**src/rtl/barret_reduce_pipe_if.sv**
```systemverilog
// Operand/result handshake bundle for barret_reduce_pipe.
// slave is the reducer side, master is the producer/consumer side.
interface barret_reduce_pipe_if #(
    parameter int DW   = 14,
    parameter int QW   = 7,
    parameter int TAGW = 4,
    parameter int CNTW = 16
);
    logic            din_valid;
    logic            din_ready;
    logic [DW-1:0]   din_a;
    logic [TAGW-1:0] din_tag;
    logic            dout_valid;
    logic            dout_ready;
    logic [QW-1:0]   dout_r;
    logic [TAGW-1:0] dout_tag;
    logic [CNTW-1:0] res_cnt;

    modport master (
        output din_valid, din_a, din_tag, dout_ready,
        input  din_ready, dout_valid, dout_r, dout_tag, res_cnt
    );

    modport slave (
        input  din_valid, din_a, din_tag, dout_ready,
        output din_ready, dout_valid, dout_r, dout_tag, res_cnt
    );
endinterface

```
**src/rtl/barret_reduce_pipe.sv**
```systemverilog
// Three-stage Barrett reducer: dout_r = din_a mod Q with valid/ready flow control,
// a sideband tag carried alongside each operand and a count of delivered results.
module barret_reduce_pipe #(
    parameter int Q    = 103,
    parameter int QW   = 7,
    parameter int DW   = 2*QW,
    parameter int MU   = (2**DW)/Q,
    parameter int TAGW = 4,
    parameter int CNTW = 16
) (
    input logic               clk,
    input logic               rst_n,
    barret_reduce_pipe_if.slave bus
);
    localparam int MUL_W = 2*DW;
    localparam int R0W   = QW+2;
    localparam logic [R0W-1:0] Q_R  = R0W'(Q);
    localparam logic [R0W-1:0] Q2_R = R0W'(2*Q);

    logic            rdy_q;
    logic            adv;
    logic            in_fire;
    logic            out_fire;

    logic            v1_q;
    logic [DW-1:0]   a1_q;
    logic [TAGW-1:0] tag1_q;
    logic [MUL_W-1:0] p_d, p1_q;

    logic            v2_q;
    logic [R0W-1:0]  r0_d, r0_q;
    logic [TAGW-1:0] tag2_q;

    logic            dout_valid_q;
    logic [QW-1:0]   r_d, dout_r_q;
    logic [TAGW-1:0] dout_tag_q;
    logic [CNTW-1:0] cnt_q;

    // rdy_q keeps din_ready low during reset and until the first edge after release.
    assign adv      = !dout_valid_q || bus.dout_ready;
    assign in_fire  = bus.din_valid && rdy_q && adv;
    assign out_fire = dout_valid_q && bus.dout_ready;

    assign p_d  = MUL_W'(bus.din_a) * MUL_W'(MU);
    // The true remainder estimate is below 3Q, so truncating the wide difference is exact.
    assign r0_d = R0W'(MUL_W'(a1_q) - (p1_q >> DW) * MUL_W'(Q));

    always_comb begin
        r_d = QW'(r0_q);
        if (r0_q >= Q2_R) begin
            r_d = QW'(r0_q - Q2_R);
        end else if (r0_q >= Q_R) begin
            r_d = QW'(r0_q - Q_R);
        end
    end

    always_ff @(posedge clk or negedge rst_n) begin
        if (!rst_n) begin
            rdy_q  <= 1'b0;
            v1_q   <= 1'b0;
            a1_q   <= '0;
            tag1_q <= '0;
            p1_q   <= '0;
            v2_q   <= 1'b0;
            r0_q   <= '0;
            tag2_q <= '0;
        end else begin
            rdy_q <= 1'b1;
            if (adv) begin
                v1_q <= in_fire;
                if (in_fire) begin
                    a1_q   <= bus.din_a;
                    tag1_q <= bus.din_tag;
                    p1_q   <= p_d;
                end
                v2_q <= v1_q;
                if (v1_q) begin
                    r0_q   <= r0_d;
                    tag2_q <= tag1_q;
                end
            end
        end
    end

    // Output registers keep their last value across bubbles and stalls.
    always_ff @(posedge clk or negedge rst_n) begin
        if (!rst_n) begin
            dout_valid_q <= 1'b0;
            dout_r_q     <= '0;
            dout_tag_q   <= '0;
            cnt_q        <= '0;
        end else begin
            if (adv) begin
                dout_valid_q <= v2_q;
                if (v2_q) begin
                    dout_r_q   <= r_d;
                    dout_tag_q <= tag2_q;
                end
            end
            if (out_fire) begin
                cnt_q <= cnt_q + CNTW'(1);
            end
        end
    end

    assign bus.din_ready  = rdy_q && adv;
    assign bus.dout_valid = dout_valid_q;
    assign bus.dout_r     = dout_r_q;
    assign bus.dout_tag   = dout_tag_q;
    assign bus.res_cnt    = cnt_q;
endmodule

```
**src/flat_wrapper.sv**
```systemverilog
// flat-port wrapper written by rule: the top's interface ports become plain ports
module barret_reduce_pipe_flat 
#(
    parameter int Q    = 103,
    parameter int QW   = 7,
    parameter int DW   = 2*QW,
    parameter int MU   = (2**DW)/Q,
    parameter int TAGW = 4,
    parameter int CNTW = 16
)
  (clk, rst_n, bus_din_valid, bus_din_a, bus_din_tag, bus_dout_ready, bus_din_ready, bus_dout_valid, bus_dout_r, bus_dout_tag, bus_res_cnt);
  barret_reduce_pipe_if #(.DW(DW), .QW(QW), .TAGW(TAGW), .CNTW(CNTW)) bus_i ();
  input logic clk;
  input logic rst_n;
  input wire logic [$bits(bus_i.din_valid)-1:0] bus_din_valid;
  input wire logic [$bits(bus_i.din_a)-1:0] bus_din_a;
  input wire logic [$bits(bus_i.din_tag)-1:0] bus_din_tag;
  input wire logic [$bits(bus_i.dout_ready)-1:0] bus_dout_ready;
  output wire logic [$bits(bus_i.din_ready)-1:0] bus_din_ready;
  output wire logic [$bits(bus_i.dout_valid)-1:0] bus_dout_valid;
  output wire logic [$bits(bus_i.dout_r)-1:0] bus_dout_r;
  output wire logic [$bits(bus_i.dout_tag)-1:0] bus_dout_tag;
  output wire logic [$bits(bus_i.res_cnt)-1:0] bus_res_cnt;
  assign bus_i.din_valid = bus_din_valid;
  assign bus_i.din_a = bus_din_a;
  assign bus_i.din_tag = bus_din_tag;
  assign bus_i.dout_ready = bus_dout_ready;
  assign bus_din_ready = bus_i.din_ready;
  assign bus_dout_valid = bus_i.dout_valid;
  assign bus_dout_r = bus_i.dout_r;
  assign bus_dout_tag = bus_i.dout_tag;
  assign bus_res_cnt = bus_i.res_cnt;
  barret_reduce_pipe #(.Q(Q), .QW(QW), .DW(DW), .MU(MU), .TAGW(TAGW), .CNTW(CNTW)) u_core (.clk(clk), .rst_n(rst_n), .bus(bus_i));
endmodule
```
**config.mk**
```make
export PLATFORM = ihp-sg13g2
export DESIGN_NAME = barret_reduce_pipe_flat
export DESIGN_NICKNAME = d
export VERILOG_FILES = /design/src/rtl/barret_reduce_pipe_if.sv /design/src/rtl/barret_reduce_pipe.sv /design/src/flat_wrapper.sv
export SDC_FILE = /design/constraint.sdc
export NUM_CORES = 1
export LEC_CHECK = 0
export ABC_AREA = 1
export ABC_CLOCK_PERIOD_IN_PS = 4400
export BUFFER_PORTS_ARGS = -buffer_cell sg13g2_buf_4
export CORE_ASPECT_RATIO = 1.25
export CORE_UTILIZATION = 57
export CTS_CLUSTER_SIZE = 7
export DETAILED_ROUTE_END_ITERATION = 10
export HOLD_SLACK_MARGIN = 0.06
export PLACE_DENSITY = 0.76
export SLEW_MARGIN = 40
export SYNTH_ARGS = -nofsm -noshare
export SYNTH_HDL_FRONTEND = slang
export SYNTH_SLANG_ARGS = --single-unit
```
**constraint.sdc**
```tcl
create_clock -name clk -period 4.4 [get_ports clk]
set_clock_uncertainty 0.05 [all_clocks]
set_input_delay 0.66 -clock clk [delete_from_list [all_inputs] [get_ports clk]]
set_output_delay 0.66 -clock clk [all_outputs]
set_load 0.05 [all_outputs]
```
# [Yosys cells after proc, flatten, opt, wreduce, memory -nomap -nowiden]
# Index checks and enable logic that the tools add are counted.
[totals] output_inout_bits=29 romBits=0 latchBits=0 ram_bits=0 memories=0 word_cells=31 register_bits=79
[classes] order_cmp=2 n_addsub=4 n_reduce_logical=9 shifts=0 n_eq_ne=0 div=0 bitwise_logic=0 n_mul=2 muxes=2
[op_table] operator="$mul 14x8->22 const B" count=1
[op_table] operator="$add 16x1->16 const B" count=1
[op_table] operator="$mux 7" count=2
[op_table] operator="$sub 7x7->7 const B" count=2
[op_table] operator="$ge 9x7->1 const B" count=1
[op_table] operator="$ge 9x8->1 const B" count=1
[op_table] operator="$mul 8x7->9 const B" count=1
[op_table] operator="$sub 9x9->9" count=1
[op_table] operator="$reduce_and 2->1" count=3
[op_table] operator="$logic_and 1x1->1" count=4
[op_table] operator="$logic_not 1->1" count=1
[op_table] operator="$logic_or 1x1->1" count=1

# [Logic depth before layout (Yosys ltp)]
# Gate-level depths: netlist (run 1).
[depth] depth_word=4 ltp_mapped=31 depth_no_buf=30

# [Least setup slack after synthesis (run 1)]
# No wires, ideal clock.
[synth_path] path_type="input port to flip-flop" from="input port bus_din_a[12]" to="register u_core.p1_q[20]" n_path_buf=1 arrival_time_ns=2.346 slack_ns=1.887 stages=22 path_cell_list="buf_8 > xnor2_1 > xnor2_1 > xnor2_1 > xor2_1 > xor2_1 > xnor2_1 > xor2_1 > inv_2 > nand2_2 > inv_2 > nor2_2 > nand2_2 > nor2_2 > nand2_2 > nand2_2 > nand2_2 > nand2_2 > nand2_2 > nand3_1 > nand3_1 > nand2_2"
[synth_via] elab_chain_len=1
[synth_lines] element="start, declared" line_no="flat_wrapper.sv:16" source="input wire logic [$bits(bus_i.din_a)-1:0] bus_din_a;"
[synth_lines] element="$mul 14x8->22" line_no="barret_reduce_pipe.sv:44" source="assign p_d = MUL_W'(bus.din_a) * MUL_W'(MU);"
[synth_lines] element="end signal, assigned" line_no="barret_reduce_pipe.sv:74" source="p1_q <= p_d;"
[synth_lines] element="end, declared" line_no="barret_reduce_pipe.sv:28" source="logic [MUL_W-1:0] p_d, p1_q;"
# No other way between the ends.
# A chain may end at the register's enable or synchronous reset.

# [Final worst setup path (run 1)]
[layout_path] from="input port bus_din_a[7]" to="register u_core.p1_q[20]"
# The elaborated chain is that of the path after synthesis.

==> results.sh, run 1 <==
export IMPL_min_to="u_core.bus.res_cnt[15]$_DFFE_PN0P_"
export IMPL_cts_root_buf="buf_8"
export IMPL_crit_required_ns=4.53
export IMPL_grt_use_total_pct=8.106
export IMPL_most_common_layout_cells="nand2_1 (197), inv_1 (94), nor2_1 (78)"
export IMPL_seqPwrFrac_pct=25.9
export IMPL_p_comb_share_pct=57.3
export IMPL_drcViolationCount=0
export IMPL_r2r_start="u_core.p1_q[16]$_DFFE_PN0P_"
export IMPL_tightest_slew_ns=0.3721
export IMPL_htreeDepth=4
export IMPL_cts_tree="done"
export IMPL_num_nets_final=1034
export IMPL_hp_class="reg2reg"
export IMPL_insertion_delay_ns=0.29
export IMPL_startpoint_type="input port"
export IMPL_r2r_cells=16
export IMPL_fp_dieW_um=163.4
export IMPL_drt_wl_total_um=18630
export IMPL_final_antenna_net_count=0
export IMPL_slowest_delay_ns=0.25
export IMPL_r2r_setup_slack_ns=2.14
export IMPL_grt_overflow=0
export IMPL_synth_top_area_cell="dfrbpq_1"
export IMPL_multiInputGateArea_sq_um=7299
export IMPL_hp_start="u_core.bus.res_cnt[15]$_DFFE_PN0P_"
export IMPL_ys_ff_latch=65
export IMPL_syn_to_final_growth_pct=10.13
export IMPL_fmax_mhz=366.1
export IMPL_fin_util_pct=63.62
export IMPL_crit_buf_inv=4
export IMPL_period_share_pct=62.08
export IMPL_slew_headroom_pct=85.16
export IMPL_io_pins=51
export IMPL_die_area_sq_um=31960
export IMPL_grt_pass1_vias=5376
export IMPL_grt_max_degree=17
export IMPL_path_class="in2reg"
export IMPL_first_pass_iters=4
export IMPL_rsz0062_at_grt="false"
export IMPL_synth_top_area_share_pct=27.09
export IMPL_synth_cell_types=36
export IMPL_metal3_usage_pct=11.16
export IMPL_seqCellArea_sq_um=3184
export IMPL_cts_setup_buffers=0
export IMPL_critPathArrivalTime_ns=2.86
export IMPL_ir_worst_vdd_uv=13830
export IMPL_grt_pass1_wl_um=30780
export IMPL_holdPathStages=1
export IMPL_gr_max_usage_layer="Metal2"
export IMPL_intPower_mw=2.826
export IMPL_setup_violations=0
export IMPL_cts_reportedPaths_clkPinSlew_ns=0.03
export IMPL_grt_antenna_before_repair=0
export IMPL_power_mw=4.580
export IMPL_initial_core_util_pct=57.77
export IMPL_final_layout_size_suffix_gt1_share_pct=18.24
export IMPL_yosysSeqAreaShare_pct=27.09
export IMPL_num_vias=5626
export IMPL_taps=0
export IMPL_viasPerCell=5.489
export IMPL_place_ws_ns=1.364
export IMPL_dp_hpwl_um=15240
export IMPL_critPathCaptureType="flop"
export IMPL_synth_area_leaders="dfrbpq_1 (27%), nand2_1 (12%), xnor2_1 (9.5%)"
export IMPL_cts_buffers=17
export IMPL_drt_iter0_markers=240
export IMPL_pwr_share_clk_pct=16.7
export IMPL_post_cts_resized=0
export IMPL_cp_slowest_cell="buf_1"
export IMPL_use_metal4_pct=0.06940
export IMPL_coreArea_sq_um=20350
export IMPL_cts_sinks=65
export IMPL_gp_congestion=0.5091
export IMPL_reg2reg_to="u_core.r0_q[8]$_DFFE_PN0P_"
export IMPL_swShare_pct=38.29
export IMPL_syn_area_sq_um=11750
export IMPL_die_y_um=195.6
export IMPL_status="complete, but fails checks"
export IMPL_tns_ns=0
export IMPL_n_fill_cell=1116
export IMPL_crit_fanout=8
export IMPL_antenna_cells=0
export IMPL_report_final_slew_viol_count=0
export IMPL_grtUsagemetal2_pct=22.29
export IMPL_finalCriticalPeriod_ns=2.732
export IMPL_leakage_nw=538.5
export IMPL_io_buffers=50
export IMPL_setup_ws_ns=1.668
export IMPL_crit_family="simple AND/OR/NAND/NOR gates"
export IMPL_mostFrequentLayoutCell="nand2_1"
export IMPL_powerDensity_nw_per_um2=353.9
export IMPL_row_count=42
export IMPL_cts_hold_buf=0
export IMPL_syn_avg_cell_area_sq_um=12.44
export IMPL_wl_per_cell_um=18.17
export IMPL_netSwitchingPower_mw=1.754
export IMPL_drv_fanout=1
export IMPL_yosysWarnings=1
export IMPL_clockBufferDepth=2
export IMPL_violations="max-fanout violations"
export IMPL_max_cap_viol_count=0
export IMPL_cpMostUsedCell="nand2_2"
export IMPL_hold_viol=0
export IMPL_syn_num_nets=967
export IMPL_postSynthCellCount=945
==> power groups by stage <==
stage	clock [mW]	combinational (mW)	sequential [mW]
final	0.767	2.63	1.19
after global routing	0.806	2.90	1.21
after CTS	0.777	2.63	1.19
after detailed placement	0	2.61	1.19
after global placement	0	2.55	1.19
after floorplan	0	2.12	1.26
==> worst max path at each step <==
| stage | startpoint | to | cells after the start |
|---|---|---|---|
| after floorplan | bus_din_a[12] | u_core.p1_q[20]$_DFFE_PN0P_ | 22 |
| after global placement | bus_din_a[7] | u_core.p1_q[20]$_DFFE_PN0P_ | 27 |
| after detailed placement | bus_din_a[7] | u_core.p1_q[20]$_DFFE_PN0P_ | 27 |
| after CTS | bus_din_a[7] | u_core.p1_q[20]$_DFFE_PN0P_ | 27 |
| after global routing | bus_din_a[5] | u_core.p1_q[19]$_DFFE_PN0P_ | 25 |
| final | bus_din_a[7] | u_core.p1_q[20]$_DFFE_PN0P_ | 27 |
==> metrics by stage <==
step                instance area, sq um  hold WS (ns)  instances
floorplan                          11750        0.2282        945
global placement                   12110        0.2231        993
detailed placement                 12110        0.2256        993
CTS                                12940        0.2330       1025
global route                       12940        0.2481       1025
finish                             12940        0.2303       1025
==> per-layer routing <==
metal	part of all wire [%]	vias up	wire length, um
Metal2	58	2388	10890
Metal4	3.7	0	691
Metal1	-	3156	-
Metal5	0	-	0
Metal3	38	82	7051
==> cell type report <==
| class | instances | area share [%] |
|---|---|---|
| tie | 1 | 0.05607 |
| clock inverter | 15 | 0.6308 |
| inverter | 109 | 5.411 |
| sequential | 65 | 24.60 |
| clock buffer | 17 | 5.789 |
| timing repair buffer | 77 | 7.121 |
| multi-input combinational | 741 | 56.39 |
==> state kept, by name, summed over array words and instances (netlist names) <==
signal / count
u_core.a1_q: 9
u_core.bus.dout_r: 7
u_core.bus.dout_tag: 4
u_core.bus.dout_valid: 1
u_core.bus.res_cnt: 16
u_core.p1_q: 8
u_core.r0_q: 9
u_core.rdy_q: 1
u_core.tag1_q: 4
u_core.tag2_q: 4
u_core.v1_q: 1
u_core.v2_q: 1
==> cell usage after synthesis (all sizes together) <==
cell	instances
nand2	260
a21oi	61
dfrbpq	65
nor2b	25
mux2	13
inv	109
buf	29
nor2	91
nand4	4
xnor2	77
xor2	47
a221oi	2
nand3b	4
tiehi	1
a22oi	4
and3	1
a21o	7
nand3	57
and2	10
nor3	3
o21ai	50
nand2b	25
==> cell families (layout without fill, tap and decap cells) <==
kind of cell | after synthesis | count (layout) | synth area share, %
muxes | 13 | 13 | 2.007
DFF | 65 | 65 | 27.09
AOI/OAI and AO/OA | 124 | 124 | 10.22
buffers and inverters | 138 | 218 | 10.74
xor gates and xnor gates | 124 | 124 | 15.31
other | 1 | 1 | 0.06175
and+or+nand+nor | 480 | 480 | 34.56
Power figures use the tool's default switching activity.
==> run 2, diff against run 1 <==
--- a/config.mk
+++ b/config.mk
@@ -6,7 +6,7 @@
 export NUM_CORES = 1
 export LEC_CHECK = 0
 export ABC_AREA = 1
-export ABC_CLOCK_PERIOD_IN_PS = 4400
+export ABC_CLOCK_PERIOD_IN_PS = 2600
 export BUFFER_PORTS_ARGS = -buffer_cell sg13g2_buf_4
 export CORE_ASPECT_RATIO = 1.25
 export CORE_UTILIZATION = 57
==> constraint.sdc (replaced) <==
create_clock -name clk -period 2.6 [get_ports clk]
set_clock_uncertainty 0.05 [all_clocks]
set_input_delay 0.39 -clock clk [delete_from_list [all_inputs] [get_ports clk]]
set_output_delay 0.39 -clock clk [all_outputs]
set_load 0.05 [all_outputs]
==> results.sh, run 2 (synthesis gave the netlist of run 1 again) <==
export IMPL_status="complete, but fails checks"
export IMPL_violations="max-fanout violations"
export IMPL_grt_overflow=0
export IMPL_crit_fanout=7
export IMPL_cts_tree="done"
export IMPL_grt_pass1_wl_um=31150
export IMPL_clockBufferDepth=2
export IMPL_max_cap_viol_count=0
export IMPL_first_pass_iters=4
export IMPL_coreArea_sq_um=20350
export IMPL_taps=0
export IMPL_antenna_cells=0
export IMPL_io_buffers=50
export IMPL_wl_per_cell_um=18.05
export IMPL_critPathArrivalTime_ns=2.43
export IMPL_r2r_cells=16
export IMPL_hp_class="reg2reg"
export IMPL_dp_hpwl_um=15180
export IMPL_grt_max_degree=17
export IMPL_cts_setup_buffers=0
export IMPL_grt_antenna_before_repair=0
export IMPL_powerDensity_nw_per_um2=595.1
export IMPL_slowest_delay_ns=0.19
export IMPL_insertion_delay_ns=0.29
export IMPL_report_final_slew_viol_count=0
export IMPL_tightest_slew_ns=0.3212
export IMPL_drt_wl_total_um=18670
export IMPL_r2r_start="u_core.p1_q[16]$_DFFE_PN0P_"
export IMPL_hp_start="u_core.bus.res_cnt[15]$_DFFE_PN0P_"
export IMPL_row_count=42
export IMPL_fp_dieW_um=163.4
export IMPL_wl_metal2_um=10920
export IMPL_mostFrequentLayoutCell="nand2_1"
export IMPL_final_layout_size_suffix_gt1_share_pct=18.18
export IMPL_cp_slowest_cell="xnor2_1"
export IMPL_rsz0062_at_grt="false"
export IMPL_drcViolationCount=0
export IMPL_die_y_um=195.6
export IMPL_critPathCaptureType="flop"
export IMPL_n_fill_cell=1124
export IMPL_ir_worst_vdd_uv=13110
export IMPL_dr_wl_metal4_um=698
export IMPL_dr_max_layer_used="Metal4"
export IMPL_largest_register_ffs=16
export IMPL_cts_root_buf="buf_8"
export IMPL_cts_reportedPaths_clkPinSlew_ns=0.03
export IMPL_most_common_layout_cells="nand2_1 (197), inv_1 (94), nor2_1 (78)"
export IMPL_power_mw=7.742
export IMPL_grt_pass1_vias=5412
export IMPL_crit_buf_inv=3
export IMPL_crit_required_ns=2.72
export IMPL_wl_metal3_um=7047
export IMPL_grt_use_total_pct=8.099
export IMPL_place_ws_ns=0.01437
export IMPL_drv_fanout=1
export IMPL_leakage_nw=533.2
export IMPL_crit_family="simple AND/OR/NAND/NOR gates"
export IMPL_tns_ns=0
export IMPL_num_nets_final=1043
export IMPL_final_antenna_net_count=0
export IMPL_cts_sinks=65
export IMPL_cpMostUsedCell="nand2_2"
export IMPL_htreeDepth=4
export IMPL_period_share_pct=88.87
export IMPL_finalCriticalPeriod_ns=2.311
export IMPL_cts_buffers=17
export IMPL_cts_hold_buf=0
export IMPL_die_area_sq_um=31960
export IMPL_viasPerCell=5.381
export IMPL_setup_ws_ns=0.2895
export IMPL_slew_headroom_pct=87.19
export IMPL_io_pins=51
export IMPL_startpoint_type="input port"
export IMPL_setup_violations=0
export IMPL_drt_iter0_markers=254
export IMPL_hold_viol=0
export IMPL_path_class="in2reg"
export IMPL_num_vias=5564
export IMPL_syn_to_final_growth_pct=10.70
export IMPL_fmax_mhz=432.8
export IMPL_post_cts_resized=0
export IMPL_gp_congestion=0.5073
export IMPL_initial_core_util_pct=57.77
export IMPL_fin_util_pct=63.95
export IMPL_crit_start="bus_din_a[6]"
export IMPL_cp_depth=28
export IMPL_holdPathStages=1
[run 2: worst reg2reg max path: stages, from the launching register on]
cell,delay [ns]
dfrbpq_1,0.25
nand2_1,0.20
xnor2_1,0.15
xor2_1,0.16
xor2_1,0.17
nand2b_1,0.10
o21ai_1,0.06
nand2b_1,0.09
nand2_1,0.06
xor2_1,0.14
nand2_1,0.07
o21ai_1,0.07
a21o_1,0.16
a21o_1,0.14
a21oi_1,0.08
xnor2_1,0.10
a21oi_1,0.06
[run 2: area by class of cell]
cell class	instances	area, sq um	area share, %
multi-input cells	741	7299	56.10
flip-flops and latches	65	3184	24.47
repair buffers	86	988.8	7.600
clock buffers	17	749.3	5.759
inverters	109	700.4	5.383
clock inverters	15	81.65	0.6275
tie cells	1	7.258	0.05578
[run 2: worst paths after layout]
kind,slack (ns),endpoint
max in group asynchronous,1.55,u_core.r0_q[1]$_DFFE_PN0P_
worst max-delay path,0.29,u_core.p1_q[17]$_DFFE_PN0P_
min in group asynchronous,0.26,u_core.bus.res_cnt[5]$_DFFE_PN0P_
worst min register to register,0.24,u_core.bus.res_cnt[15]$_DFFE_PN0P_
worst max register to register,0.34,u_core.r0_q[8]$_DFFE_PN0P_
worst min-delay path,0.24,u_core.bus.res_cnt[15]$_DFFE_PN0P_
[run 2: metal layers]
metal | global-route usage [%] | vias to the layer above
Metal1 | - | 3166
Metal2 | 22.04 | 2295
Metal3 | 11.39 | 103
Metal4 | 0 | 0
Metal5 | 0 | -
[run 2: power by group]
part,switching [mW],internal (mW)
Combinational,2.40,2.04
Clock,0.363,0.936
Sequential,0.193,1.82
Total,2.95,4.79
[run 2: metrics by stage]
stage	std cells	hold WS, ns	instance area (sq um)
after floorplan	945	0.2282	11750
after global placement	1002	0.2227	12180
after detailed placement	1002	0.2336	12180
after CTS	1034	0.2291	13010
after global routing	1034	0.2131	13010
final	1034	0.2363	13010
